$ cat src/rtl/vend_pkg.sv
// vend_pkg: shared definitions for the ticket vending controller.
//  - FSM state encoding (vend_state_e)
//  - coin denominations and fare prices
//  - fare_t (one-hot fare class, or all zero when no fare is latched)
//  - fare_price(): price of a latched fare; coin_legal(): denomination check
package vend_pkg;

  typedef enum logic [2:0] {
    StIdle     = 3'd0,
    StCollect  = 3'd1,
    StLock     = 3'd2,
    StDispense = 3'd3,
    StRefund   = 3'd4
  } vend_state_e;

  localparam int unsigned PriceW = 8;

  localparam logic [3:0] COIN_1  = 4'd1;
  localparam logic [3:0] COIN_2  = 4'd2;
  localparam logic [3:0] COIN_5  = 4'd5;
  localparam logic [3:0] COIN_10 = 4'd10;

  localparam logic [PriceW-1:0] PRICE_CHILD = 8'd8;
  localparam logic [PriceW-1:0] PRICE_MEN   = 8'd12;
  localparam logic [PriceW-1:0] PRICE_WOMEN = 8'd15;

  typedef struct packed {
    logic child;
    logic men;
    logic women;
  } fare_t;

  // Returns 0 when no fare is latched; callers test fare validity separately.
  function automatic logic [PriceW-1:0] fare_price(fare_t f);
    logic [PriceW-1:0] p;
    p = '0;
    if (f.child)      p = PRICE_CHILD;
    else if (f.men)   p = PRICE_MEN;
    else if (f.women) p = PRICE_WOMEN;
    return p;
  endfunction

  function automatic logic coin_legal(logic [3:0] v);
    return (v == COIN_1) || (v == COIN_2) || (v == COIN_5) || (v == COIN_10);
  endfunction

endpackage

$ cat src/rtl/vend_coin_acc.sv
// vend_coin_acc: coin accumulator with legality check and saturation guard.
// A coin is accepted only while enable is high, its denomination is legal and the
// new total stays within MAX_CASH; otherwise the sum is unchanged and reject pulses
// for one cycle after the coin. clear empties the accumulator.
// Ports:
//  clk, rst     clock, asynchronous active-high reset
//  clear        empty the accumulator at the next edge
//  enable       coins may be accepted this cycle
//  coin_valid   coin strobe, coin_value its denomination
//  sum          registered accumulated cash
//  reject       registered one-cycle reject strobe
//  accept       combinational: the coin presented this cycle is being added
module vend_coin_acc
  import vend_pkg::*;
#(
  parameter int unsigned CASH_W   = 7,
  parameter int unsigned MAX_CASH = 127
) (
  input  logic              clk,
  input  logic              rst,
  input  logic              clear,
  input  logic              enable,
  input  logic              coin_valid,
  input  logic [3:0]        coin_value,
  output logic [CASH_W-1:0] sum,
  output logic              reject,
  output logic              accept
);

  logic [CASH_W-1:0] sum_q, sum_d;
  logic              reject_q, reject_d;
  logic [CASH_W:0]   sum_ext;
  logic              fits;

  // One extra bit so the overflow test cannot itself wrap.
  assign sum_ext = {1'b0, sum_q} + (CASH_W + 1)'(coin_value);
  assign fits    = (32'(sum_ext) <= MAX_CASH);
  assign accept  = coin_valid && enable && coin_legal(coin_value) && fits;

  always_comb begin
    sum_d    = sum_q;
    reject_d = coin_valid && !accept;
    if (clear)       sum_d = '0;
    else if (accept) sum_d = sum_ext[CASH_W-1:0];
  end

  always_ff @(posedge clk or posedge rst) begin
    if (rst) begin
      sum_q    <= '0;
      reject_q <= 1'b0;
    end else begin
      sum_q    <= sum_d;
      reject_q <= reject_d;
    end
  end

  assign sum    = sum_q;
  assign reject = reject_q;

endmodule

$ cat src/rtl/vend_ticket_ctrl.sv
// vend_ticket_ctrl: sequencing FSM for the ticket vending machine.
// Accumulates coins, latches the fare class and walks the refund datapath through
// LOCK (block_cash), DISPENSE (dispense, refund_en) and REFUND (refund_valid).
// Optional feature macro: VEND_TIMEOUT_EN -- COLLECT auto-cancels after TIMEOUT_CYC
// idle cycles; without it COLLECT waits indefinitely.
// Ports:
//  clk, rst                    clock, asynchronous active-high reset
//  coin_valid, coin_value      coin strobe and denomination (1,2,5,10 legal)
//  sel_child/sel_men/sel_women fare select strobes (priority child > men > women)
//  confirm, cancel             buy / abort strobes
//  cash                        accumulated cash to the refund datapath
//  block_cash                  datapath latches price (LOCK)
//  child/men/women             latched fare class
//  refund_en                   1: refund cash-price, 0: refund all cash
//  dispense, refund_valid      ticket release / refund payout strobes
//  coin_reject, short_cash     coin refused / insufficient cash or no fare
//  busy                        in LOCK, DISPENSE or REFUND
// All outputs are registered.
module vend_ticket_ctrl
  import vend_pkg::*;
#(
  parameter int unsigned CASH_W      = 7,
  parameter int unsigned MAX_CASH    = 127,
  parameter int unsigned TIMEOUT_CYC = 1023
) (
  input  logic              clk,
  input  logic              rst,
  input  logic              coin_valid,
  input  logic [3:0]        coin_value,
  input  logic              sel_child,
  input  logic              sel_men,
  input  logic              sel_women,
  input  logic              confirm,
  input  logic              cancel,
  output logic [CASH_W-1:0] cash,
  output logic              block_cash,
  output logic              child,
  output logic              men,
  output logic              women,
  output logic              refund_en,
  output logic              dispense,
  output logic              refund_valid,
  output logic              coin_reject,
  output logic              short_cash,
  output logic              busy
);

  vend_state_e state_q, state_d;
  fare_t       fare_q, fare_d;
  logic        block_q, block_d;
  logic        disp_q, disp_d;
  logic        rvalid_q, rvalid_d;
  logic        ren_q, ren_d;
  logic        short_q, short_d;
  logic        busy_q, busy_d;

  logic        entry;
  logic        coin_accept;
  logic        sel_any;
  logic        fare_ok;
  logic        cash_ok;
  logic        timeout;

  assign entry   = (state_q == StIdle) || (state_q == StCollect);
  assign sel_any = sel_child || sel_men || sel_women;
  assign fare_ok = fare_q.child || fare_q.men || fare_q.women;
  // Pre-update cash: a coin arriving with confirm is added but not counted here.
  assign cash_ok = fare_ok && (32'(cash) >= 32'(fare_price(fare_q)));

  vend_coin_acc #(
    .CASH_W   (CASH_W),
    .MAX_CASH (MAX_CASH)
  ) u_coin_acc (
    .clk        (clk),
    .rst        (rst),
    .clear      (state_q == StRefund),
    .enable     (entry),
    .coin_valid (coin_valid),
    .coin_value (coin_value),
    .sum        (cash),
    .reject     (coin_reject),
    .accept     (coin_accept)
  );

`ifdef VEND_TIMEOUT_EN
  localparam int unsigned TmoW = $clog2(TIMEOUT_CYC + 1);
  logic [TmoW-1:0] tmo_q, tmo_d;
  logic            activity;

  // Any coin attempt, selection or confirm counts as customer activity.
  assign activity = coin_valid || sel_any || confirm;
  assign timeout  = (state_q == StCollect) && !activity &&
                    (32'(tmo_q) == TIMEOUT_CYC - 1);

  always_comb begin
    tmo_d = '0;
    if (state_q == StCollect && !activity) tmo_d = tmo_q + 1'b1;
  end

  always_ff @(posedge clk or posedge rst) begin
    if (rst) tmo_q <= '0;
    else     tmo_q <= tmo_d;
  end
`else
  assign timeout = 1'b0;
`endif

  always_comb begin
    state_d = state_q;
    short_d = 1'b0;
    unique case (state_q)
      StIdle: begin
        if (cancel)                    state_d = StRefund;
        else if (coin_accept || sel_any) state_d = StCollect;
      end
      StCollect: begin
        if (cancel || timeout) begin
          state_d = StRefund;
        end else if (confirm) begin
          if (cash_ok) state_d = StLock;
          else         short_d = 1'b1;
        end
      end
      StLock:     state_d = StDispense;
      StDispense: state_d = StRefund;
      StRefund:   state_d = StIdle;
      default:    state_d = StIdle;
    endcase
  end

  always_comb begin
    fare_d = fare_q;
    if (state_q == StRefund) begin
      fare_d = '0;
    end else if (entry && sel_any) begin
      fare_d       = '0;
      fare_d.child = sel_child;
      fare_d.men   = !sel_child && sel_men;
      fare_d.women = !sel_child && !sel_men && sel_women;
    end
  end

  // Outputs are decoded from the next state so they line up with state_q.
  always_comb begin
    block_d  = (state_d == StLock);
    disp_d   = (state_d == StDispense);
    rvalid_d = (state_d == StRefund);
    ren_d    = (state_d == StDispense) ||
               ((state_d == StRefund) && (state_q == StDispense));
    busy_d   = (state_d == StLock) || (state_d == StDispense) || (state_d == StRefund);
  end

  always_ff @(posedge clk or posedge rst) begin
    if (rst) begin
      state_q  <= StIdle;
      fare_q   <= '0;
      block_q  <= 1'b0;
      disp_q   <= 1'b0;
      rvalid_q <= 1'b0;
      ren_q    <= 1'b0;
      short_q  <= 1'b0;
      busy_q   <= 1'b0;
    end else begin
      state_q  <= state_d;
      fare_q   <= fare_d;
      block_q  <= block_d;
      disp_q   <= disp_d;
      rvalid_q <= rvalid_d;
      ren_q    <= ren_d;
      short_q  <= short_d;
      busy_q   <= busy_d;
    end
  end

  assign block_cash   = block_q;
  assign child        = fare_q.child;
  assign men          = fare_q.men;
  assign women        = fare_q.women;
  assign refund_en    = ren_q;
  assign dispense     = disp_q;
  assign refund_valid = rvalid_q;
  assign short_cash   = short_q;
  assign busy         = busy_q;

endmodule

$ cat config.mk
export PLATFORM = asap7
export DESIGN_NAME = vend_ticket_ctrl
export DESIGN_NICKNAME = d
export VERILOG_FILES = /design/src/rtl/vend_pkg.sv /design/src/rtl/vend_coin_acc.sv /design/src/rtl/vend_ticket_ctrl.sv
export SDC_FILE = /design/constraint.sdc
export NUM_CORES = 1
export LEC_CHECK = 0
export BUFFER_PORTS_ARGS = -buffer_cell BUFx2_ASAP7_75t_R
export CAP_MARGIN = 20
export CELL_PAD_IN_SITES_DETAIL_PLACEMENT = 0
export CELL_PAD_IN_SITES_GLOBAL_PLACEMENT = 1
export CORE_ASPECT_RATIO = 1.4
export CORE_MARGIN = 0.75
export CORE_UTILIZATION = 32
export CORNER = WC
export CTS_CLUSTER_SIZE = 10
export DETAILED_ROUTE_END_ITERATION = 16
export PLACE_DENSITY_LB_ADDON = 0.1
export REMOVE_ABC_BUFFERS = 1
export SYNTH_ARGS = -nofsm -noshare
export SYNTH_HDL_FRONTEND = slang
export SYNTH_HIERARCHICAL = 1
export SYNTH_MINIMUM_KEEP_SIZE = 0
export SYNTH_SLANG_ARGS = --single-unit
$ cat constraint.sdc
# times in ps, capacitances in fF
create_clock -name clk -period 560 [get_ports clk]
set_clock_uncertainty 20 [all_clocks]
set_input_delay 84 -clock clk [delete_from_list [all_inputs] [get_ports clk]]
set_output_delay 84 -clock clk [all_outputs]
set_load 0.5 [all_outputs]
Yosys cells after proc, flatten, opt, wreduce, memory -nomap -nowiden:

Cells that the tools add are included.

* output and inout bits: 17
* register bits: 20

* muxes and demuxes: 17
* add/sub/neg operators: 1
* eq/ne operators: 11
* order comparisons: 2
* reductions and logical operators: 28

Operators by type and width (count)
* 3-bit 2-to-1 mux: 7
* 7-bit 2-to-1 mux: 2
* 3-bit by 2-bit == test with 1-bit output, second input constant: 4
* 1-bit logical OR: 12
* 4-bit 2-to-1 mux: 3
* 3-bit case mux with 4 select lines: 1
* 1-bit logical AND: 10
* 7-bit by 4-bit adder with 8-bit output: 1
* 7-bit by 8-bit greater-or-equal comparator with 1-bit output: 1
* 8-bit by 7-bit <= comparator with 1-bit output, second input constant: 1
* 3-bit == test, second input constant: 2
* 4-bit by 1-bit == test with 1-bit output, second input constant: 1
* 4-bit by 2-bit == test with 1-bit output, second input constant: 1
* 4-bit by 3-bit == test with 1-bit output, second input constant: 1
* 4-bit == test, second input constant: 1
* 1-bit 2-to-1 mux: 4
* 2-bit nonzero test: 2
* 3-bit by 1-bit == test with 1-bit output, second input constant: 1
* 1-bit logical NOT: 3
* 3-bit logical NOT: 1

Depth between registers and ports, before layout:

Gate-level depths: netlist of the first run.

* depth in word-level cells: 13
* depth in mapped cells: 11

By module:

Netlist of the first run, hierarchy kept.

Modules (own cells, without submodules)
* vend_coin_acc: area an instance 9.346 sq um, instances 1, cells an instance 71, sequential area each 3.033 sq um
* vend_ticket_ctrl: area an instance 8.748 sq um, instances 1, cells an instance 65, sequential area each 4.170 sq um

Least setup slack after synthesis of the first run:

Ideal clock, no wire load.

* path kind: register -> register
* start point: reg u_coin_acc.sum_q[0] (netlist: u_coin_acc/sum[0])
* end point: reg state_q[0]
* path buffers: 0
* period minus slack after synthesis: 560.9 ps
* library setup time: 11.9 ps
* stages on the path, launching flop included: 12
* data required time: 528.1 ps
* data arrival time: 529.0 ps
* slack: -0.9 ps
* path through: DFFASRHQNx1 INVx2 NAND2x1 FAx1 NOR2x1 AO221x2 AO21x2 NAND2x2 INVx1 OR5x1 AND3x1 AO21x1

* longest elaborated chain between the ends: 7

RTL lines
* from (decl): line vend_coin_acc.sv:30 `logic [CASH_W-1:0] sum_q, sum_d;`
* from (signal assigned): line vend_coin_acc.sv:52 `sum_q <= sum_d;`
* 7-bit by 4-bit adder with 8-bit output: line vend_coin_acc.sv:36 `assign sum_ext = {1'b0, sum_q} + (CASH_W + 1)'(coin_value);`
* 8-bit by 7-bit <= comparator with 1-bit output: line vend_coin_acc.sv:37 `assign fits = (32'(sum_ext) <= MAX_CASH);`
* 1-bit logical AND: line vend_coin_acc.sv:38 `assign accept = coin_valid && enable && coin_legal(coin_value) && fits;`
* net coin_accept: line vend_ticket_ctrl.sv:58 `logic coin_accept;`
* 1-bit logical OR: line vend_ticket_ctrl.sv:114 `else if (coin_accept || sel_any) state_d = StCollect;`
* 3-bit 2-to-1 mux: line vend_ticket_ctrl.sv:114
* 3-bit 2-to-1 mux: line vend_ticket_ctrl.sv:113 `if (cancel) state_d = StRefund;`
* 3-bit case mux with 4 select lines: line vend_ticket_ctrl.sv:111 `unique case (state_q)`
* net state_d[0]: line vend_ticket_ctrl.sv:48 `vend_state_e state_q, state_d;`
* to (signal assigned): line vend_ticket_ctrl.sv:155 `state_q <= StIdle;`
* to (signal assigned): line vend_ticket_ctrl.sv:164 `state_q <= state_d;`
* to (decl): line vend_ticket_ctrl.sv:48

The timed path passes the listed nets, and every way through them passes these cells.
A chain may end at the register's enable or synchronous reset.

Final worst setup path of the first run:

Ends and elaborated chain as after synthesis.

==> results of run 1 <==
## cells by family (layout without fill, tap and decap cells)
kind of cell | Yosys count | count (layout) | synth area share (%)
AOI/OAI and AO/OA | 25 | 25 | 16.36
xor gates and xnor gates | 5 | 5 | 4.754
adders and majority gates | 1 | 1 | 1.128
buffers and inverters | 39 | 72 | 12.97
DFF | 19 | 19 | 39.81
other | 2 | 19 | 0.4835
and+or+nand+nor | 45 | 45 | 24.50
## per-layer routing
layer  vias up  wire length, um
M1         504                -
M2         709              113
M3          50              195
M4          17               22
M5           0               14
M6           0                0
M7           -                0
## cell usage in the layout (no fill, tap or decap), drive strengths merged, types with 2 or more instances in the layout
master      n
NAND2       8
BUF        40
NOR3        2
OA211       3
AO21        8
NOR2        4
AOI21       3
OR3         3
OR4         2
DFFASRHQN  19
AND4        2
AND3       10
XNOR2       4
OAI21       4
AND2       11
TIEHI      19
INV        32
AO221       2
AO32        2
## final cells by class
type,count,area (um^2)
flip-flops and latches,19,7.203
repair buffers,36,2.624
tie cells,19,0.8311
inverters,32,1.473
clock buffers,4,0.4228
fillers,314,31.71
multi-input cells,76,8.456
well taps,64,1.866
## power by group
part	switching (uW)	internal, uW
Combinational	12.4	11.9
Sequential	2.33	23.6
Clock	9.85	10.2
Total	24.6	45.6
## critical path: stages (launching register included)
cell and delay [ps]:
DFFASRHQNx1 109, INVx2 21, NAND2x1 20, FAx1 59
NOR2x1 35, AO221x2 60, AO21x2 44, NAND2x2 21
INVx1 14, OR5x1 72, AND3x1 29, AO21x1 30
## worst max path at each step
stage,endpoint,slack [ps]
after floorplan,state_q[0]$_DFF_PP0_,-2
after global placement,state_q[0]$_DFF_PP0_,12
after detailed placement,state_q[0]$_DFF_PP0_,4
after CTS,state_q[0]$_DFF_PP0_,11
after global routing,state_q[0]$_DFF_PP0_,3
final,state_q[0]$_DFF_PP0_,21
## metrics by stage
stage / hold WS, ps / total power, uW / setup slack [ps] / util [%] / setup TNS [ps]
2_1_floorplan: 62.02 / 43.26 / -2.041 / - / -2.041
3_3_place_gp: 71.67 / 50.53 / 12.02 / 40.60 / 0
3_5_place_dp: 74.59 / 50.59 / 3.875 / 40.60 / 0
4_1_cts: 10.02 / 70.89 / 11.24 / 41.77 / 0
5_1_grt: 9.442 / 73.63 / 3.018 / 41.91 / 0
6_report: 12.75 / 70.45 / 20.82 / 41.91 / 0
## what timing repair did
item / in CTS / in global routing
pin swaps: 3 / 0
gates cloned: 0 / 0
endpoints found under the setup margin: 1 / 1
setup buffers: 3 / 1
hold buffers: 0 / 0
==> flow_summary.ini, run 1 <==
[status]
outcome = complete, no violations

[setup_path]
cp_max_fo = 3
start_kind = register
reg2reg_from = u_coin_acc/sum[0]$_DFFE_PP0P_
cp.required_ps = 605
reg2regPathDepth = 11
startpoint = u_coin_acc/sum[0]$_DFFE_PP0P_
arrival_ps = 584
regToRegSetupSlack_ps = 21
cp-end-kind = register
worstReg2RegEnd = state_q[0]$_DFF_PP0_
criticalPathCategory = register to register

[placed_design]
dpl-instance-area_um2 = 22.16
gp_congestion = 0.5061
dp.cells = 242
io_buffers = 28
hpwl_um = 289.2

[timing]
min_period_ps = 539.2
drv_slew = 0
post-route-period-util_pct = 96.28
max-slew-margin-rel_pct = 55.03
fmax_mhz = 1855
tightest_slew_ps = 143.9
hold_viol = 0
rsz0062_at_grt = no
setup_viol = 0

[synth]
synth_cell_type_count = 38
synth_ff_type = DFFASRHQNx1
avgSynthCellArea_um2 = 0.1330
synth_most_common_cell = INVx1
yosys.area.top_type_share_pct = 39.81
yosysWarnings = 33
syn_area_um2 = 18.09
synthArstFlopShare_pct = 100.0
synth-seq-area-share_pct = 39.81
synth_seq_cells = 19
synthCells = 136
synthTopCellsByArea = DFFASRHQNx1 (40%), INVx1 (6.8%), AND2x2 (4.8%)
synth_area_leader_cell = DFFASRHQNx1
synth_common_cells = INVx1 (28), DFFASRHQNx1 (19), AND2x2 (10), AND3x1 (10), NAND2x1 (7)

[grt]
grt_max_degree = 12
m2_usage_pct = 10.19
grt_use_total_pct = 5.685
grt.busiest_layer = M3
grt_use_m3_pct = 12.98
overflow = 0
use_m4_pct = 1.742
grt_pass1_wl_um = 574
grt_pass1_vias = 1309

[worst_hold_path]
hp-class = primary input to asynchronous set/reset pin

[floorplanning]
die_w_um = 7.855
core_region_area_um2 = 54.59
ioPinCount = 29
die_area_um2 = 81.67
num_rows = 32
start_util_pct = 33.15
die_h_um = 10.40

[finish]
layout-drive-gt1-share_pct = 36.56
num_antenna_cells = 0
final_cells = 250
largest_register_ffs = 7
fin_nets = 200
fin_area_um2 = 22.88
area_growth_pct = 26.43

[job]
cap_violations = 0

[clock_network]
cts_buffers = 3
clk_pin_slew_ps = 54
cts_htree_levels = 1
clockBufferDepth = 2
cts_tree = done
clock-sinks = 19
clock_latency_ps = 69
ctsResizeCount = 0
cts_root_buf = BUFx2

[drt]
ant_nets = 0
vias_per_cell = 5.120
wirelength_um = 345
vias = 1280
drtPass1Iterations = 4
drt_iter0_drc = 16
wire_per_inst_um = 1.380
drc = 0

[power]
leakage_uw = 0.2291
vdd_drop_max_v = 0.0007698
power_density_nw_per_um2 = 3080
Power figures use the tool's default switching activity.
==> run 2: changes to the inputs <==
Settings changed: GPL_TIMING_DRIVEN from default to 0.
==> run 2 against run 1 <==
Effect of this change:
- sequential cell count unchanged
- largest power group unchanged
- global-route usage down 0.063 points
- first-iteration DRC count up 50%
- final cell count down 0.80%
- combinational power down 2%
- cell area down 0.38%
- largest cell class unchanged
- via count down 3.5%
==> flow_summary.ini, run 2 (same netlist as run 1, synthesis figures left out) <==
[placed_design]
preCtsSetupSlack_ps = -40.36
gp_congestion = 0.5067
io_buffers = 28
dpl-instance-area_um2 = 21.87
hpwl_um = 281.2

[timing]
setup_ws_ps = 18.93
max-slew-margin-rel_pct = 54.34
rsz0062_at_grt = no
fmax_mhz = 1848
drv_slew = 0
min_period_ps = 541.1
whs_ps = 8.750
setup_viol = 0
hold_viol = 0
tightest_slew_ps = 146.1
post-route-period-util_pct = 96.62

[grt]
grt_pass1_vias = 1337
grt_max_degree = 12
grt_pass1_wl_um = 576
overflow = 0
grt_use_total_pct = 5.622

[setup_path]
cp-end-kind = register
cp_max_fo = 3
arrival_ps = 586
cp_cell_sequence = INVx2, NAND2x2, FAx1, NOR2x1, AO221x2, AO21x2, NAND2x2, INVx1, OR5x1, AND3x1, AO21x1
cp.required_ps = 605
crit_slowest_cell = DFFASRHQNx1
max_stage_delay_ps = 110
critPathMostFrequentCell = NAND2x2
path_buf_inv = 2
worst-path-stages = 11
path_delay_family = simple AND/OR/NAND/NOR gates
criticalPathCategory = register to register
start_kind = register
reg2regPathDepth = 11

[power]
p_int_uw = 45.49
vdd_drop_max_v = 0.0007148
switching_share_pct = 35.04
power_density_nw_per_um2 = 3088
power_frac_clock_pct = 28.7
p_switching_uw = 24.66
seqPwrFrac_pct = 37.1
pwr-share-comb_pct = 34.2
leakage_uw = 0.2278

[finish]
final_cell_mix = BUFx2 (37), INVx1 (28), DFFASRHQNx1 (19), TIEHIx1 (19)
fin_area_um2 = 22.79
area_growth_pct = 25.95
num_antenna_cells = 0
fin_nets = 198
final_common_cell = BUFx2
largest_register_ffs = 7
layout-drive-gt1-share_pct = 36.41

[clock_network]
clockBufferDepth = 2
hold_buffers = 0
cts_buffers = 3
cts_root_buf = BUFx2
clock-sinks = 19
clock_latency_ps = 69
cts_htree_levels = 1
cts_tree = done
clk_pin_slew_ps = 55

[floorplanning]
num_rows = 32
die_area_um2 = 81.67
core_region_area_um2 = 54.59
die_w_um = 7.855
ioPinCount = 29
die_h_um = 10.40
start_util_pct = 33.15

[status]
outcome = complete, no violations

[drt]
ant_nets = 0
wirelength_um = 339
drt_iter0_drc = 24
drc = 0
vias = 1235
wire_per_inst_um = 1.367
vias_per_cell = 4.980
drtPass1Iterations = 3

[worst_hold_path]
hp-class = primary input to asynchronous set/reset pin

[job]
cap_violations = 0
[run 2: area by class of cell]
type / instances / area (um^2)
fill: 324 / 31.80
multi-input combinational: 76 / 8.515
inverter: 32 / 1.473
clock buffer: 4 / 0.4228
tie: 19 / 0.8311
tap: 64 / 1.866
sequential: 19 / 7.203
timing repair buffer: 34 / 2.479
[run 2: power by group through the flow]
stage,sequential [uW],combinational [uW],clock [uW]
final,26.1,24.1,20.2
after global placement,26.9,22.8,0
after floorplan,26.5,16.8,0
after CTS,26.2,24.0,20.7
after detailed placement,26.9,23.1,0
after global routing,26.3,25.7,21.6
[run 2: worst paths after layout]
check | start | end | slack, ps
min in group clk | coin_valid | u_coin_acc/reject$_DFF_PP0_ | 19
max reg2reg | u_coin_acc/sum[0]$_DFFE_PP0P_ | state_q[0]$_DFF_PP0_ | 19
max | u_coin_acc/sum[0]$_DFFE_PP0P_ | state_q[0]$_DFF_PP0_ | 19
min | rst | u_coin_acc/sum[4]$_DFFE_PP0P_ | 9
max in group asynchronous | rst | men$_DFFE_PP0P_ | 458
min reg2reg | u_coin_acc/sum[6]$_DFFE_PP0P_ | u_coin_acc/sum[6]$_DFFE_PP0P_ | 71
[run 2: repair_timing]
item,4_1_cts,5_1_grt
endpoints found under the hold margin,0,0
setup buffers,5,1
setup endpoints to repair,1,3
resized for setup,1,0
gates cloned,0,0
pin swaps,5,2
[run 2: metrics by stage]
step                power [uW]  cells  setup TNS, ps  utilization [%]
floorplan                43.26    146         -2.041                -
global placement         49.71    238         -32.66            40.06
detailed placement       49.99    238         -40.36            40.06
CTS                      70.96    247        -0.7873            41.61
global route             73.57    248              0            41.75
finish                   70.38    248              0            41.75
[run 2: layer usage]
metal | global-route usage (%) | wire length (um) | part of all wire, % | up-vias
M7 | 0 | 0 | 0 | -
M6 | 0 | 0 | 0 | 0
M5 | 2.247 | 13 | 3.8 | 0
M4 | 1.795 | 19 | 5.6 | 16
M3 | 13.18 | 194 | 57 | 45
M2 | 9.758 | 111 | 33 | 675
M1 | - | - | - | 499
==> run 3: changes to the inputs <==
Settings changed: CTS_BUF_LIST from default to BUFx16f_ASAP7_75t_R.
==> run 3 against run 2 <==
Effect of this change:
- critical path depth is the same
- total power is 31% higher
- sequential power hardly changed
- combinational power hardly changed
- die area is the same
- final cell count unchanged
- hold slack improved by 33 ps
- register-to-register slack better by 2 ps
- utilization grew 1.1 points
- setup slack better by 1.7 ps
- sequential share of layout area shrank 0.81 points
- critical path type unchanged
- highest routed layer unchanged
==> flow_summary.ini, run 3 (same netlist as run 1, synthesis figures left out) <==
[clock_network]
cts_htree_levels = 1
cts_root_buf = BUFx16f
clockBufferDepth = 2
clk_pin_slew_ps = 15
hold_buffers = 0
clock-sinks = 19
cts_buffers = 3
cts_tree = done
clock_latency_ps = 50

[setup_path]
cp-end-kind = register
regToRegSetupSlack_ps = 21
cp.required_ps = 581
start_kind = register
startpoint = u_coin_acc/sum[0]$_DFFE_PP0P_
criticalPathCategory = register to register
reg2reg_from = u_coin_acc/sum[0]$_DFFE_PP0P_
cp_max_fo = 3
arrival_ps = 560
worstReg2RegEnd = state_q[0]$_DFF_PP0_
reg2regPathDepth = 11

[timing]
setup_ws_ps = 20.60
fmax_mhz = 1854
post-route-period-util_pct = 96.32
rsz0062_at_grt = no
min_period_ps = 539.4
tightest_slew_ps = 145.6
max-slew-margin-rel_pct = 54.51
setup_viol = 0
drv_slew = 0
hold_viol = 0

[drt]
wirelength_um = 339
wire_per_inst_um = 1.367
drc = 0
vias = 1238
ant_nets = 0
drtPass1Iterations = 3
drt_iter0_drc = 25
vias_per_cell = 4.992

[placed_design]
hpwl_um = 281.2
gp_congestion = 0.5067
preCtsSetupSlack_ps = -40.36
io_buffers = 28

[job]
cap_violations = 0

[floorplanning]
core_region_area_um2 = 54.59
ioPinCount = 29
start_util_pct = 33.15
die_area_um2 = 81.67
die_h_um = 10.40
die_w_um = 7.855
num_rows = 32

[grt]
grt_use_m3_pct = 13.37
m2_usage_pct = 9.768
grt_use_total_pct = 5.695
grt.busiest_layer = M3
use_m4_pct = 1.954
grt_pass1_vias = 1350
overflow = 0
grt_pass1_wl_um = 584
grt_max_degree = 12

[finish]
final_common_cell = BUFx2
largest_register_ffs = 7
n_fill_cell = 321
area_growth_pct = 29.25
final_cell_mix = BUFx2 (34), INVx1 (28), DFFASRHQNx1 (19), TIEHIx1 (19)
final_util_pct = 42.84
num_antenna_cells = 0
fin_nets = 198
layout-drive-gt1-share_pct = 36.41

[worst_hold_path]
hp-class = primary input to asynchronous set/reset pin

[power]
power_density_nw_per_um2 = 3945
power_uw = 92.26
vdd_drop_max_v = 0.001333
leakage_uw = 0.2426

[status]
outcome = complete, no violations
run 3: metal layers:
| metal | up-vias | routed length (um) |
|---|---|---|
| M7 | - | 0 |
| M6 | 0 | 0 |
| M5 | 0 | 14 |
| M4 | 17 | 23 |
| M3 | 46 | 191 |
| M2 | 676 | 111 |
| M1 | 499 | - |
run 3: worst max-delay path by stage:
stage	slack [ps]	depth (start not counted)	endpoint
4_1_cts	6	11	state_q[0]$_DFF_PP0_
5_1_grt	4	11	state_q[0]$_DFF_PP0_
2_1_floorplan	-2	11	state_q[0]$_DFF_PP0_
3_3_place_gp	-33	11	state_q[0]$_DFF_PP0_
3_5_place_dp	-40	11	state_q[0]$_DFF_PP0_
6_report	21	11	state_q[0]$_DFF_PP0_
run 3: final cells by class:
cell class	instances	area [um^2]	area share [%]
multi-input cells	76	8.515	36.41
flip-flops and latches	19	7.203	30.80
repair buffers	34	2.479	10.60
well taps	64	1.866	7.980
inverters	32	1.473	6.297
clock buffers	3	0.9623	4.115
tie cells	19	0.8311	3.554
clock inverters	1	0.05832	0.2494
run 3: through the flow:
stage | instances | instance area [um^2] | hold slack (ps) | TNS (ps)
2_1_floorplan | 146 | 17.96 | 62.02 | -2.041
3_3_place_gp | 238 | 21.87 | 72.71 | -32.66
3_5_place_dp | 238 | 21.87 | 73.24 | -40.36
4_1_cts | 247 | 23.31 | 44.61 | 0
5_1_grt | 248 | 23.39 | 47.86 | 0
6_report | 248 | 23.39 | 42.09 | 0
run 3: critical path: stages (launching register included):
cell         delay, ps
DFFASRHQNx1         97
INVx2               28
NAND2x2             17
FAx1                62
NOR2x1              36
AO221x2             63
AO21x2              47
NAND2x2             19
INVx1               14
OR5x1               65
AND3x1              29
AO21x1              31
run 3: report_power, final:
group / leakage, uW / internal, uW / switching, uW / total, uW
clock network: 0.0219 / 29.3 / 12.4 / 41.7
logic: 0.183 / 11.7 / 12.2 / 24.1
registers: 0.0379 / 23.9 / 2.45 / 26.4
total: 0.243 / 65.0 / 27.0 / 92.3
run 3: timing repair:
action                     4_1_cts  5_1_grt
pin swaps                        5        1
gates resized for setup          1        0
setup buffers                    5        1
setup endpoints to repair        1        2
